**config.mk**
```make
export PLATFORM = ihp-sg13g2
export DESIGN_NAME = charging_out_stats_flat
export DESIGN_NICKNAME = d
export VERILOG_FILES = /design/src/rtl/charging_out_if.sv /design/src/rtl/charging_out_stats.sv /design/src/flat_wrapper.sv
export SDC_FILE = /design/constraint.sdc
export NUM_CORES = 1
export LEC_CHECK = 0
export BUFFER_PORTS_ARGS = -buffer_cell sg13g2_buf_2
export CAP_MARGIN = 20
export CORE_MARGIN = 17
export CORE_UTILIZATION = 57
export CTS_CLUSTER_DIAMETER = 50
export DETAILED_ROUTE_END_ITERATION = 7
export PLACE_DENSITY_LB_ADDON = 0.12
export SLEW_MARGIN = 20
export SYNTH_ARGS = -nofsm -noshare
export SYNTH_HDL_FRONTEND = slang
export SYNTH_SLANG_ARGS = --single-unit
```
**constraint.sdc**
```tcl
create_clock -name asclk -period 3.3 [get_ports asclk]
set_clock_uncertainty 0.1 [all_clocks]
set_input_delay 0.495 -clock asclk [delete_from_list [all_inputs] [get_ports asclk]]
set_output_delay 0.495 -clock asclk [all_outputs]
set_load 0.1 [all_outputs]
```
**src/rtl/charging_out_if.sv**
```systemverilog
// -----------------------------------------------------------------------------
// charging_out_if
//   Result stream from the charging stage to its downstream consumers.
//
//   Handshake: a result moves when out_vld and out_rdy are both 1 at a rising
//   clock edge. The producer holds all payload fields stable while out_vld is
//   1 and out_rdy is 0. The consumer may raise or lower out_rdy regardless of
//   out_vld, and the producer must not wait for out_rdy before asserting
//   out_vld.
//
//   Signals:
//     out_pkt_id      96  packet identifier
//     out_pkt_len     16  packet length in bytes
//     out_cnt_policy   3  one-hot policy (bit0 forward, bit1 sendtohost, bit2 drop)
//     out_cnt_report  22  counter report value
//     out_ul           1  uplink flag
//     out_cnt_en       1  1 = charged packet, 0 = uncharged bypass
//     out_vld          1  result valid (producer)
//     out_rdy          1  consumer can accept (consumer)
// -----------------------------------------------------------------------------
interface charging_out_if;
    logic [95:0] out_pkt_id;
    logic [15:0] out_pkt_len;
    logic [2:0]  out_cnt_policy;
    logic [21:0] out_cnt_report;
    logic        out_ul;
    logic        out_cnt_en;
    logic        out_vld;
    logic        out_rdy;

    modport master (
        output out_pkt_id, out_pkt_len, out_cnt_policy, out_cnt_report,
               out_ul, out_cnt_en, out_vld,
        input  out_rdy
    );

    modport slave (
        input  out_pkt_id, out_pkt_len, out_cnt_policy, out_cnt_report,
               out_ul, out_cnt_en, out_vld,
        output out_rdy
    );
endinterface

```
**src/rtl/charging_out_stats.sv**
```systemverilog
// -----------------------------------------------------------------------------
// charging_out_stats
//   Sink stage behind the charging block. Accepts every result on the
//   charging_out_if stream, classifies it by enforced policy and accumulates
//   saturating per-policy packet and byte counters, a bypass counter and an
//   uplink counter. Tracks the peak number of packets seen in any completed
//   window of WINDOW_CYCLES cycles and pulses on legal / illegal policies.
//
//   Ports:
//     asclk, aresetn         clock, asynchronous active-low reset
//     out_if (slave)         result stream, out_rdy driven here
//     clear_req              one-cycle pulse: zero all statistics
//     *_counting             packets per policy / bypass
//     *_capacity             byte sums per policy
//     ul_count               charged uplink packets
//     pkt_per_sec_max        largest completed-window packet count
//     check_policy           pulse per charged packet with a legal policy
//     check_false_policy     pulse per charged packet with an illegal policy
//     last_pkt_id            id of the most recently accepted packet
//     dbg_state              current FSM state (0 CLEAR, 1 RUN)
// -----------------------------------------------------------------------------
module charging_out_stats #(
    parameter int unsigned WINDOW_CYCLES = 100000000,
    parameter int unsigned RATE_W        = 29,
    parameter int unsigned CNT_W         = 48
) (
    input  logic              asclk,
    input  logic              aresetn,
    charging_out_if.slave     out_if,
    input  logic              clear_req,
    output logic [CNT_W-1:0]  forward_counting,
    output logic [CNT_W-1:0]  sendtohost_counting,
    output logic [CNT_W-1:0]  drop_counting,
    output logic [CNT_W-1:0]  forward_capacity,
    output logic [CNT_W-1:0]  sendtohost_capacity,
    output logic [CNT_W-1:0]  drop_capacity,
    output logic [CNT_W-1:0]  bypass_counting,
    output logic [CNT_W-1:0]  ul_count,
    output logic [RATE_W-1:0] pkt_per_sec_max,
    output logic              check_policy,
    output logic              check_false_policy,
    output logic [95:0]       last_pkt_id,
    output logic [0:0]        dbg_state
);

    typedef enum logic [0:0] {
        ST_CLEAR = 1'b0,
        ST_RUN   = 1'b1
    } state_e;

    state_e state;
    state_e next_state;

    // Goes high on the first edge after reset release; holds the FSM in
    // CLEAR for that edge so out_rdy first rises on the second edge.
    logic rel_q;

    logic [31:0]       win_cyc;
    logic [RATE_W-1:0] win_pkts;

    logic xfer;
    logic clear_stats;
    logic policy_legal;
    logic win_end;
    logic unused_report;

    assign xfer          = out_if.out_vld && out_if.out_rdy;
    assign policy_legal  = (out_if.out_cnt_policy == 3'b001) ||
                           (out_if.out_cnt_policy == 3'b010) ||
                           (out_if.out_cnt_policy == 3'b100);
    // A transfer coinciding with clear_req is accepted but has no effect.
    assign clear_stats   = (state == ST_CLEAR) || clear_req;
    assign win_end       = (win_cyc == 32'(WINDOW_CYCLES - 1));
    assign unused_report = ^out_if.out_cnt_report;
    assign dbg_state     = state;

    function automatic logic [CNT_W-1:0] sat_inc(input logic [CNT_W-1:0] v);
        return (&v) ? v : v + 1'b1;
    endfunction

    function automatic logic [CNT_W-1:0] sat_add(input logic [CNT_W-1:0] v,
                                                 input logic [15:0]      len);
        logic [CNT_W:0] sum;
        sum = {1'b0, v} + (CNT_W + 1)'(len);
        return sum[CNT_W] ? {CNT_W{1'b1}} : sum[CNT_W-1:0];
    endfunction

    // Window packet count including a transfer on the current cycle,
    // saturating at the counter width.
    logic [RATE_W:0]   win_sum;
    logic [RATE_W-1:0] win_next;
    always_comb begin
        win_sum  = {1'b0, win_pkts} + (RATE_W + 1)'(xfer);
        win_next = win_sum[RATE_W] ? {RATE_W{1'b1}} : win_sum[RATE_W-1:0];
    end

    // ---------------- FSM ----------------
    always_comb begin
        next_state = state;
        case (state)
            ST_CLEAR: if (rel_q) next_state = ST_RUN;
            ST_RUN:   if (clear_req) next_state = ST_CLEAR;
            default:  next_state = ST_CLEAR;
        endcase
    end

    always_ff @(posedge asclk or negedge aresetn) begin
        if (!aresetn) begin
            state          <= ST_CLEAR;
            rel_q          <= 1'b0;
            out_if.out_rdy <= 1'b0;
        end else begin
            state          <= next_state;
            rel_q          <= 1'b1;
            out_if.out_rdy <= (next_state == ST_RUN);
        end
    end

    // ---------------- accounting ----------------
    always_ff @(posedge asclk or negedge aresetn) begin
        if (!aresetn) begin
            forward_counting    <= '0;
            sendtohost_counting <= '0;
            drop_counting       <= '0;
            forward_capacity    <= '0;
            sendtohost_capacity <= '0;
            drop_capacity       <= '0;
            bypass_counting     <= '0;
            ul_count            <= '0;
            pkt_per_sec_max     <= '0;
            check_policy        <= 1'b0;
            check_false_policy  <= 1'b0;
            last_pkt_id         <= '0;
            win_cyc             <= '0;
            win_pkts            <= '0;
        end else if (clear_stats) begin
            forward_counting    <= '0;
            sendtohost_counting <= '0;
            drop_counting       <= '0;
            forward_capacity    <= '0;
            sendtohost_capacity <= '0;
            drop_capacity       <= '0;
            bypass_counting     <= '0;
            ul_count            <= '0;
            pkt_per_sec_max     <= '0;
            check_policy        <= 1'b0;
            check_false_policy  <= 1'b0;
            last_pkt_id         <= '0;
            win_cyc             <= '0;
            win_pkts            <= '0;
        end else begin
            check_policy       <= 1'b0;
            check_false_policy <= 1'b0;

            if (xfer) begin
                last_pkt_id <= out_if.out_pkt_id;
                if (!out_if.out_cnt_en) begin
                    bypass_counting <= sat_inc(bypass_counting);
                end else begin
                    if (out_if.out_ul) ul_count <= sat_inc(ul_count);
                    if (policy_legal) begin
                        check_policy <= 1'b1;
                        case (out_if.out_cnt_policy)
                            3'b001: begin
                                forward_counting <= sat_inc(forward_counting);
                                forward_capacity <= sat_add(forward_capacity, out_if.out_pkt_len);
                            end
                            3'b010: begin
                                sendtohost_counting <= sat_inc(sendtohost_counting);
                                sendtohost_capacity <= sat_add(sendtohost_capacity, out_if.out_pkt_len);
                            end
                            default: begin
                                drop_counting <= sat_inc(drop_counting);
                                drop_capacity <= sat_add(drop_capacity, out_if.out_pkt_len);
                            end
                        endcase
                    end else begin
                        check_false_policy <= 1'b1;
                    end
                end
            end

            // A transfer on the last cycle of a window counts toward that window.
            if (win_end) begin
                if (win_next > pkt_per_sec_max) pkt_per_sec_max <= win_next;
                win_pkts <= '0;
                win_cyc  <= '0;
            end else begin
                win_pkts <= win_next;
                win_cyc  <= win_cyc + 32'd1;
            end
        end
    end

endmodule

```
**src/flat_wrapper.sv**
```systemverilog
// flat-port wrapper written by rule: the top's interface ports become plain ports
module charging_out_stats_flat 
#(
    parameter int unsigned WINDOW_CYCLES = 100000000,
    parameter int unsigned RATE_W        = 29,
    parameter int unsigned CNT_W         = 48
)
  (asclk, aresetn, clear_req, forward_counting, sendtohost_counting, drop_counting, forward_capacity, sendtohost_capacity, drop_capacity, bypass_counting, ul_count, pkt_per_sec_max, check_policy, check_false_policy, last_pkt_id, dbg_state, out_if_out_pkt_id, out_if_out_pkt_len, out_if_out_cnt_policy, out_if_out_cnt_report, out_if_out_ul, out_if_out_cnt_en, out_if_out_vld, out_if_out_rdy);
  charging_out_if out_if_i ();
  input  logic asclk;
  input  logic aresetn;
  input  logic clear_req;
  output logic [CNT_W-1:0] forward_counting;
  output logic [CNT_W-1:0] sendtohost_counting;
  output logic [CNT_W-1:0] drop_counting;
  output logic [CNT_W-1:0] forward_capacity;
  output logic [CNT_W-1:0] sendtohost_capacity;
  output logic [CNT_W-1:0] drop_capacity;
  output logic [CNT_W-1:0] bypass_counting;
  output logic [CNT_W-1:0] ul_count;
  output logic [RATE_W-1:0] pkt_per_sec_max;
  output logic check_policy;
  output logic check_false_policy;
  output logic [95:0] last_pkt_id;
  output logic [0:0] dbg_state;
  input wire logic [$bits(out_if_i.out_pkt_id)-1:0] out_if_out_pkt_id;
  input wire logic [$bits(out_if_i.out_pkt_len)-1:0] out_if_out_pkt_len;
  input wire logic [$bits(out_if_i.out_cnt_policy)-1:0] out_if_out_cnt_policy;
  input wire logic [$bits(out_if_i.out_cnt_report)-1:0] out_if_out_cnt_report;
  input wire logic [$bits(out_if_i.out_ul)-1:0] out_if_out_ul;
  input wire logic [$bits(out_if_i.out_cnt_en)-1:0] out_if_out_cnt_en;
  input wire logic [$bits(out_if_i.out_vld)-1:0] out_if_out_vld;
  output wire logic [$bits(out_if_i.out_rdy)-1:0] out_if_out_rdy;
  assign out_if_i.out_pkt_id = out_if_out_pkt_id;
  assign out_if_i.out_pkt_len = out_if_out_pkt_len;
  assign out_if_i.out_cnt_policy = out_if_out_cnt_policy;
  assign out_if_i.out_cnt_report = out_if_out_cnt_report;
  assign out_if_i.out_ul = out_if_out_ul;
  assign out_if_i.out_cnt_en = out_if_out_cnt_en;
  assign out_if_i.out_vld = out_if_out_vld;
  assign out_if_out_rdy = out_if_i.out_rdy;
  charging_out_stats #(.WINDOW_CYCLES(WINDOW_CYCLES), .RATE_W(RATE_W), .CNT_W(CNT_W)) u_core (.asclk(asclk), .aresetn(aresetn), .out_if(out_if_i), .clear_req(clear_req), .forward_counting(forward_counting), .sendtohost_counting(sendtohost_counting), .drop_counting(drop_counting), .forward_capacity(forward_capacity), .sendtohost_capacity(sendtohost_capacity), .drop_capacity(drop_capacity), .bypass_counting(bypass_counting), .ul_count(ul_count), .pkt_per_sec_max(pkt_per_sec_max), .check_policy(check_policy), .check_false_policy(check_false_policy), .last_pkt_id(last_pkt_id), .dbg_state(dbg_state));
endmodule
```
**ihp-sg13g2_excerpts/config.mk**
```make
# Excerpt of ihp-sg13g2/config.mk
# The design's config.mk overrides what is set with ?=.
export DONT_USE_CELLS += \
sg13g2_lgcp_1 \
sg13g2_sighold \
sg13g2_slgcp_1 \
sg13g2_dfrbp_2
export IO_PLACER_V ?= Metal2
export IO_PLACER_H ?= Metal3
export MIN_ROUTING_LAYER    ?= Metal2
export MAX_ROUTING_LAYER    ?= Metal5
```
**ihp-sg13g2_excerpts/tech.lef**
```lef
# Excerpt of ihp-sg13g2/lef/sg13g2_tech.lef
LAYER Metal2
  TYPE ROUTING ;
  DIRECTION VERTICAL ;
  PITCH 0.48 ;
  WIDTH 0.20 ;
END Metal2
LAYER Metal3
  TYPE ROUTING ;
  DIRECTION HORIZONTAL ;
  PITCH 0.42 ;
  WIDTH 0.20 ;
END Metal3
LAYER Metal4
  TYPE ROUTING ;
  DIRECTION VERTICAL ;
  PITCH 0.48 ;
  WIDTH 0.20 ;
END Metal4
LAYER Metal5
  TYPE ROUTING ;
  DIRECTION HORIZONTAL ;
  PITCH 0.42 ;
  WIDTH 0.20 ;
END Metal5
# Excerpt of ihp-sg13g2/lef/sg13g2_stdcell.lef
SITE CoreSite
  CLASS CORE ;
  SIZE 0.48 BY 3.78 ;
END CoreSite
```
**ihp-sg13g2_excerpts/setRC.tcl**
```tcl
# Excerpt of ihp-sg13g2/setRC.tcl
# Resistance in kohm and capacitance in pF, per um of wire. Final timing uses extracted values instead.
set_layer_rc -layer Metal2 -resistance 2.53519E-03 -capacitance 1.69121E-04
set_layer_rc -layer Metal3 -resistance 1.54329E-03 -capacitance 1.82832E-04
set_layer_rc -layer Metal4 -resistance 6.31424E-04 -capacitance 1.66454E-04
set_layer_rc -layer Metal5 -resistance 6.84051E-04 -capacitance 8.57431E-05
set_wire_rc -signal -resistance 2.07259E-03 -capacitance 1.73072E-04
set_wire_rc -clock -resistance 2.48603E-03 -capacitance 1.44812E-04
```
**ihp-sg13g2_excerpts/cells.lib**
```liberty
/* Excerpt of the cell library that the flow read, with its values unchanged. It holds, for a
   selection of cell families, the type with the most total area after synthesis. It also covers
   part of the worst setup path after layout. Delay tables are given for some arcs of that path. The
   other tables are samples, cut to their first index points. Everything else is left out. */
/* ihp-sg13g2/lib/sg13g2_stdcell_typ_1p20V_25C.lib */
library (sg13g2_stdcell_typ_1p20V_25C) {
  delay_model : table_lookup;
  capacitive_load_unit (1,pf);
  leakage_power_unit : "1pW";
  time_unit : "1ns";
  voltage_unit : "1V";
  nom_temperature : 25;
  nom_voltage : 1.2;
  operating_conditions (sg13g2_stdcell_typ_1p20V_25C) {
    process : 1;
    temperature : 25;
    voltage : 1.2;
  }
  lu_table_template (TIMING_DELAY_7x7ds1) {
    variable_1 : input_net_transition;
    variable_2 : total_output_net_capacitance;
  }
  power_lut_template (passive_POWER_7x1ds1) {
    variable_1 : input_transition_time;
  }
  cell (sg13g2_a21oi_1) {
    area : 9.072;
    cell_leakage_power : 114.477;
    pin (Y) {
      direction : "output";
      function : "!((A1*A2)+B1)";
    }
    pin (A1) {
      direction : "input";
      capacitance : 0.00301392;
    }
    pin (A2) {
      direction : "input";
      capacitance : 0.00304949;
    }
    pin (B1) {
      direction : "input";
      capacitance : 0.00287829;
    }
  }
  cell (sg13g2_and2_1) {
    area : 9.072;
    pin (X) {
      direction : "output";
      function : "(A*B)";
      timing () {
        related_pin : "B";
        timing_sense : positive_unate;
        timing_type : combinational;
        cell_fall (TIMING_DELAY_7x7ds1) {
          index_1 ("0.0186, 0.0966, 0.174, 0.3294, 0.6408, 1.263, 2.5074");
          index_2 ("0.001, 0.0234, 0.039, 0.0648, 0.108, 0.18, 0.3");
          values ( \
            "0.0614448, 0.117965, 0.153018, 0.210706, 0.306659, 0.466508, 0.732921", \
            "0.0973659, 0.155017, 0.190214, 0.247848, 0.344, 0.503835, 0.770086", \
            "0.120862, 0.179861, 0.215178, 0.272913, 0.36892, 0.528953, 0.795142", \
            "0.154212, 0.216689, 0.252002, 0.309939, 0.406068, 0.566132, 0.832455", \
            "0.199945, 0.269128, 0.304506, 0.362277, 0.458214, 0.618285, 0.88465", \
            "0.256306, 0.336777, 0.373573, 0.431159, 0.526749, 0.68673, 0.952606", \
            "0.325908, 0.424188, 0.463893, 0.524454, 0.62005, 0.77953, 1.04597" \
          );
        }
      }
    }
    pin (A) {
      direction : "input";
      capacitance : 0.00254256;
    }
    pin (B) {
      direction : "input";
      capacitance : 0.00253612;
    }
  }
  cell (sg13g2_buf_1) {
    area : 7.2576;
    pin (X) {
      direction : "output";
      function : "A";
      timing () {
        related_pin : "A";
        timing_sense : positive_unate;
        timing_type : combinational;
        cell_rise (TIMING_DELAY_7x7ds1) {
          index_1 ("0.0186, 0.0966, 0.174, 0.3294, 0.6408, 1.263, 2.5074");
          index_2 ("0.001, 0.0234, 0.039, 0.0648, 0.108, 0.18, 0.3");
          values ( \
            "0.0497009, 0.115315, 0.158891, 0.230819, 0.350969, 0.551218, 0.884669", \
            "0.0829743, 0.149228, 0.192875, 0.26469, 0.385024, 0.585176, 0.91895", \
            "0.103788, 0.170779, 0.214343, 0.286279, 0.406452, 0.606907, 0.940268", \
            "0.132908, 0.202704, 0.246186, 0.317797, 0.437829, 0.63809, 0.971759", \
            "0.172056, 0.249008, 0.292117, 0.363637, 0.483223, 0.683356, 1.01661", \
            "0.224761, 0.315172, 0.358203, 0.429152, 0.5489, 0.747993, 1.08054", \
            "0.295565, 0.406667, 0.45348, 0.525325, 0.64542, 0.845755, 1.1786" \
          );
        }
      }
    }
    pin (A) {
      direction : "input";
      capacitance : 0.00226339;
    }
  }
  cell (sg13g2_dfrbpq_1) {
    area : 48.9888;
    cell_leakage_power : 510.516;
    pin (Q) {
      direction : "output";
      function : "IQ";
    }
    pin (CLK) {
      direction : "input";
      capacitance : 0.00276968;
      internal_power () {
        rise_power (passive_POWER_7x1ds1) {
          index_1 ("0.0186, 0.0966, 0.174");
          values ( \
            "0.0110468, 0.0106605, 0.0106869" \
          );
        }
      }
    }
    pin (D) {
      direction : "input";
      capacitance : 0.00141962;
    }
    pin (RESET_B) {
      direction : "input";
      capacitance : 0.00508666;
    }
    ff (IQ,IQN) {
      clear : "RESET_B'";
      clocked_on : "CLK";
      next_state : "D";
    }
  }
  cell (sg13g2_nor2_1) {
    area : 7.2576;
    cell_leakage_power : 82.9235;
    pin (Y) {
      direction : "output";
      function : "!(A+B)";
    }
    pin (A) {
      direction : "input";
      capacitance : 0.00304068;
    }
    pin (B) {
      direction : "input";
      capacitance : 0.00291906;
    }
  }
  cell (sg13g2_nor3_2) {
    area : 16.3296;
    pin (Y) {
      direction : "output";
      function : "!(A+B+C)";
      timing () {
        related_pin : "B";
        timing_sense : negative_unate;
        timing_type : combinational;
        cell_rise (TIMING_DELAY_7x7ds1) {
          index_1 ("0.0186, 0.0966, 0.174, 0.3294, 0.6408, 1.263, 2.5074");
          index_2 ("0.001, 0.0468, 0.078, 0.1296, 0.216, 0.36, 0.6");
          values ( \
            "0.0646975, 0.269395, 0.406645, 0.633352, 1.01275, 1.64505, 2.69874", \
            "0.0892436, 0.298488, 0.43628, 0.663492, 1.04352, 1.67575, 2.72967", \
            "0.103805, 0.324675, 0.46273, 0.689967, 1.07028, 1.70316, 2.75697", \
            "0.121817, 0.374676, 0.516109, 0.744561, 1.12484, 1.75806, 2.81241", \
            "0.144463, 0.459076, 0.61494, 0.853322, 1.23753, 1.87139, 2.92623", \
            "0.178861, 0.584793, 0.771326, 1.04058, 1.44919, 2.09473, 3.1501", \
            "0.233236, 0.762208, 1.00207, 1.33103, 1.8054, 2.50736, 3.5984" \
          );
        }
      }
    }
    pin (A) {
      direction : "input";
      capacitance : 0.00575969;
    }
    pin (B) {
      direction : "input";
      capacitance : 0.0057518;
    }
    pin (C) {
      direction : "input";
      capacitance : 0.00557185;
    }
  }
}
```
The excerpt's cells in the synthesized netlist
{"cell_type": "dfrbpq_1", "count": 574, "total_area_um2": 28119.6}
{"cell_type": "nor2_1", "count": 496, "total_area_um2": 3599.8}
{"cell_type": "a21oi_1", "count": 312, "total_area_um2": 2830.5}
{"cell_type": "buf_1", "count": 352, "total_area_um2": 2554.7}
{"cell_type": "and2_1", "count": 106, "total_area_um2": 961.6}
{"cell_type": "nor3_2", "count": 12, "total_area_um2": 196.0}
{"cell_type": "other types (30)", "count": 2074, "total_area_um2": 21434.6}
{"cell_type": "total", "count": 3926, "total_area_um2": 59696.6}

Worst setup path after layout, arc by arc
With extracted wires. A load is pins plus wire; the timer also models wire resistance, so a delay can differ from the table's value at that load.
{"block": "layout_path_start", "kind": "flip-flop to flip-flop", "launch_clk_at_ns": 0.3529}
{"cell_type": "dfrbpq_1", "pins": "CLK->Q", "edge_in_out": "rise->rise", "input_wire_delay_ns": 0.0000, "input_transition_ns": 0.0240, "output_load_pF": 0.0256, "arc_delay_ns": 0.2302}
{"cell_type": "and4_1", "pins": "C->X", "edge_in_out": "rise->rise", "input_wire_delay_ns": 0.0003, "input_transition_ns": 0.1099, "output_load_pF": 0.0145, "arc_delay_ns": 0.2179}
{"cell_type": "nand3_1", "pins": "C->Y", "edge_in_out": "rise->fall", "input_wire_delay_ns": 0.0002, "input_transition_ns": 0.0816, "output_load_pF": 0.0384, "arc_delay_ns": 0.3066}
{"cell_type": "buf_1", "pins": "A->X", "edge_in_out": "fall->fall", "input_wire_delay_ns": 0.0011, "input_transition_ns": 0.3312, "output_load_pF": 0.0156, "arc_delay_ns": 0.1733}
{"cell_type": "nor4_2", "pins": "C->Y", "edge_in_out": "fall->rise", "input_wire_delay_ns": 0.0002, "input_transition_ns": 0.0636, "output_load_pF": 0.0105, "arc_delay_ns": 0.1625}
{"cell_type": "mux2_1", "pins": "S->X", "edge_in_out": "rise->fall", "input_wire_delay_ns": 0.0001, "input_transition_ns": 0.1618, "output_load_pF": 0.0189, "arc_delay_ns": 0.2426}
{"cell_type": "and2_1", "pins": "B->X", "edge_in_out": "fall->fall", "input_wire_delay_ns": 0.0001, "input_transition_ns": 0.0826, "output_load_pF": 0.0117, "arc_delay_ns": 0.1183}
{"cell_type": "or2_1", "pins": "A->X", "edge_in_out": "fall->fall", "input_wire_delay_ns": 0.0001, "input_transition_ns": 0.0466, "output_load_pF": 0.0037, "arc_delay_ns": 0.1111}
{"cell_type": "or4_1", "pins": "A->X", "edge_in_out": "fall->fall", "input_wire_delay_ns": 0.0000, "input_transition_ns": 0.0305, "output_load_pF": 0.0168, "arc_delay_ns": 0.2514}
{"cell_type": "nor4_2", "pins": "A->Y", "edge_in_out": "fall->rise", "input_wire_delay_ns": 0.0005, "input_transition_ns": 0.0880, "output_load_pF": 0.0075, "arc_delay_ns": 0.1729}
{"cell_type": "a221oi_1", "pins": "B1->Y", "edge_in_out": "rise->fall", "input_wire_delay_ns": 0.0001, "input_transition_ns": 0.1264, "output_load_pF": 0.0071, "arc_delay_ns": 0.1155}
{"cell_type": "nor3_2", "pins": "B->Y", "edge_in_out": "fall->rise", "input_wire_delay_ns": 0.0001, "input_transition_ns": 0.0930, "output_load_pF": 0.0142, "arc_delay_ns": 0.1482}
{"cell_type": "buf_1", "pins": "A->X", "edge_in_out": "rise->rise", "input_wire_delay_ns": 0.0000, "input_transition_ns": 0.1486, "output_load_pF": 0.0263, "arc_delay_ns": 0.1716}
{"cell_type": "buf_2", "pins": "A->X", "edge_in_out": "rise->rise", "input_wire_delay_ns": 0.0005, "input_transition_ns": 0.1139, "output_load_pF": 0.0501, "arc_delay_ns": 0.1746}
{"cell_type": "mux2_1", "pins": "S->X", "edge_in_out": "rise->fall", "input_wire_delay_ns": 0.0008, "input_transition_ns": 0.1091, "output_load_pF": 0.0053, "arc_delay_ns": 0.1881}
{"block": "layout_capture", "arrival_time_ns": 3.1419, "required_time_ns": 3.4294, "setup_slack_ns": 0.2874}

==> flow_summary.json <==
{
  "status": "complete, but fails checks",
  "violations": "max-fanout violations",
  "cp.arrival_ps": 3140,
  "path_max_fanout": 8,
  "die_w_um": 358,
  "die_area_um2": 128000,
  "maxSlewViolCount": 0,
  "synth_warnings": 1,
  "clkPwrFrac_pct": 46.9,
  "initial_core_util_pct": 57.5,
  "vias": 28700,
  "synth.ff_latch_count": 574,
  "cp_top_family": "simple AND/OR/NAND/NOR gates",
  "clkSinkCount": 574,
  "insertion_delay_ps": 350,
  "setup_tns_ps": 0,
  "p_leak_nw": 2520,
  "synthFlopType": "dfrbpq_1",
  "wl_metal2_um": 65200,
  "track_usage_pct": 13.7,
  "critPathLaunchType": "flip-flop",
  "ant_nets": 0,
  "ctsResizeCount": 0,
  "pwr-share-seq_pct": 48.9,
  "synth_top_area_share_pct": 47.1,
  "core_um2": 104000,
  "drt_wl_total_um": 139000,
  "hold_path.class": "flip-flop to flip-flop",
  "clk_path_buf_depth": 3,
  "hold_buffers": 0,
  "endpoint_kind": "flip-flop",
  "final_core_util_pct": 68.4,
  "worst_pin_slew_ps": 484,
  "max_freq_mhz": 332,
  "wl_metal3_um": 70800,
  "crit_chain": "and4_1, nand3_1, buf_1, nor4_2, mux2_1, and2_1, or2_1, or4_1, nor4_2, a221oi_1, nor3_2, buf_1, buf_2, mux2_1",
  "grt_overflow": 0,
  "finalHoldViolations": 0,
  "period_minus_slack_ps": 3010,
  "switchingPower_mw": 3.31,
  "fillers": 4913,
  "grt_pass1_wl_um": 207000,
  "setup_viol": 0,
  "path_buf_inv": 3,
  "dp_hpwl_um": 111000,
  "drt_iter0_markers": 1578,
  "fanout_violations": 1,
  "maxCapViolCount": 0,
  "ys_types": 36,
  "grt_max_degree": 17,
  "synth_top_area_cell": "dfrbpq_1",
  "grt_pass1_vias": 28500,
  "io_buffers": 633,
  "wl_per_cell_um": 30.0,
  "p_int_mw": 16.2,
  "area_delta_synth_final_pct": 19.0,
  "diodes": 0,
  "postSynthAreaPerCell_um2": 15.2,
  "slowest_delay_ps": 310,
  "dpl_cell_area_um2": 64100,
  "finalCritPeriodShare_pct": 91.3,
  "syn_area_um2": 59700,
  "worst-setup-path-type": "flip-flop to flip-flop",
  "drt_drc_violations_left": 0,
  "drtPass1Iterations": 5,
  "layout.nets": 4704,
  "power_density_nw_per_um2": 274,
  "seq_area_frac_synth_pct": 47.1,
  "numCtsBuffers": 116,
  "cp_slowest_cell": "nand3_1",
  "drive_gt1_share_pct": 18.5,
  "root_buffer": "buf_16",
  "postCtsSetupRepairBufs": 0,
  "clk_pin_slew_ps": 20,
  "synth_commonest_cells": "dfrbpq_1 (574), nor2_1 (496), buf_1 (352), nand2_1 (347), a21oi_1 (312)",
  "viasPerCell": 6.18,
  "cts-htree-levels": 4,
  "cts_tree": "built",
  "rows": 85,
  "syn_nets": 4069,
  "peakVddDrop_mv": 6.45,
  "antenna_found_initial": 1,
  "ios": 656,
  "syn_inst": 3926,
  "place.gp.congestion": 0.611,
  "dr_wl_metal4_um": 3120,
  "pwr-share-comb_pct": 4.2,
  "rsz0062_at_grt": "false",
  "yosys.cell_count.top_type": "dfrbpq_1",
  "design_area_um2": 71000,
  "finalPower_mw": 19.5,
  "cp.required_ps": 3430,
  "synth_area_leaders": "dfrbpq_1 (47%), nor2_1 (6.0%), a21oi_1 (4.7%)",
  "sw_frac_of_total_pct": 17.0,
  "die_h_um": 358,
  "slew_headroom_pct": 80.7,
  "taps": 0
}
power groups by stage:
stage	logic (mW)	clock network [mW]	registers, mW
floorplan	0.305	0	9.77
global placement	0.813	0	9.59
detailed placement	0.818	0	9.59
CTS	0.824	9.16	9.52
global route	0.890	9.44	9.52
finish	0.827	9.13	9.52
metrics by stage:
stage	std cells	hold WS, ps	setup slack, ps
CTS	4639	134	301
finish	4639	182	287
global route	4639	148	88.9
floorplan	3926	159	491
global placement	4443	164	183
detailed placement	4443	172	151
final timing paths:
| kind | slack (ps) | cells past startpoint | end | start |
|---|---|---|---|---|
| hold / removal | 180 | 2 | u_core.out_if.out_rdy | u_core.rel_q |
| setup / recovery | 290 | 14 | u_core.pkt_per_sec_max[28] | u_core.win_pkts[9] |
| max in group asynchronous | 1760 | 5 | u_core.forward_capacity[27] | aresetn |
| min in group asynchronous | 570 | 2 | u_core.drop_capacity[33] | aresetn |
| setup reg to reg | 290 | 14 | u_core.pkt_per_sec_max[28] | u_core.win_pkts[9] |
| hold reg to reg | 180 | 2 | u_core.out_if.out_rdy | u_core.rel_q |
final cells by class:
cell class	count	area (um^2)	area share, %
flip-flops and latches	574	28100	39.6
multi-input cells	2731	26800	37.7
repair buffers	967	8200	11.6
clock buffers	154	6640	9.35
inverters	170	925	1.30
clock inverters	42	319	0.450
tie cells	1	7.26	0.0102
state kept, by name, summed over array words and instances (netlist names):
name                        cells
u_core.out_if.out_rdy           1
u_core.forward_capacity        48
u_core.win_cyc                 32
u_core.rel_q                    1
u_core.pkt_per_sec_max         29
u_core.sendtohost_capacity     48
u_core.drop_capacity           48
u_core.bypass_counting         48
u_core.sendtohost_counting     48
u_core.win_pkts                29
u_core.forward_counting        48
u_core.drop_counting           48
u_core.check_policy             1
u_core.last_pkt_id             96
u_core.check_false_policy       1
u_core.ul_count                48
worst min-delay path, stage by stage (launching register included):
cell and delay (ps):
dfrbpq_1 170, inv_1 30, o21ai_1 50
cells in the final DEF (no fill, tap or decap), types with 138 or more instances in the layout:
master    count
inv_1       182
nand2_1     347
o21ai_1     261
a21oi_1     312
nand3_1     158
xnor2_1     162
dfrbpq_1    574
buf_1       319
xor2_1      149
buf_2       646
nand2b_1    141
nor2_1      496
buf_16      138
kinds of logic after synthesis:
| family | synth area share (%) |
|---|---|
| muxes | 1.52 |
| xor gates and xnor gates | 7.56 |
| and+or+nand+nor | 24.8 |
| DFF | 47.1 |
| AOI/OAI and AO/OA | 11.0 |
| buffers and inverters | 7.99 |
| other | 0.0122 |
routing by layer:
metal | vias to the layer above | GRT usage (%) | share of wire [%]
Metal1 | 14800 | - | -
Metal2 | 13300 | 30.1 | 47
Metal3 | 627 | 25.1 | 51
Metal4 | 19 | 0.125 | 2.2
Metal5 | - | 0 | 0.12
No activity file was read; power rests on OpenSTA's default activity.
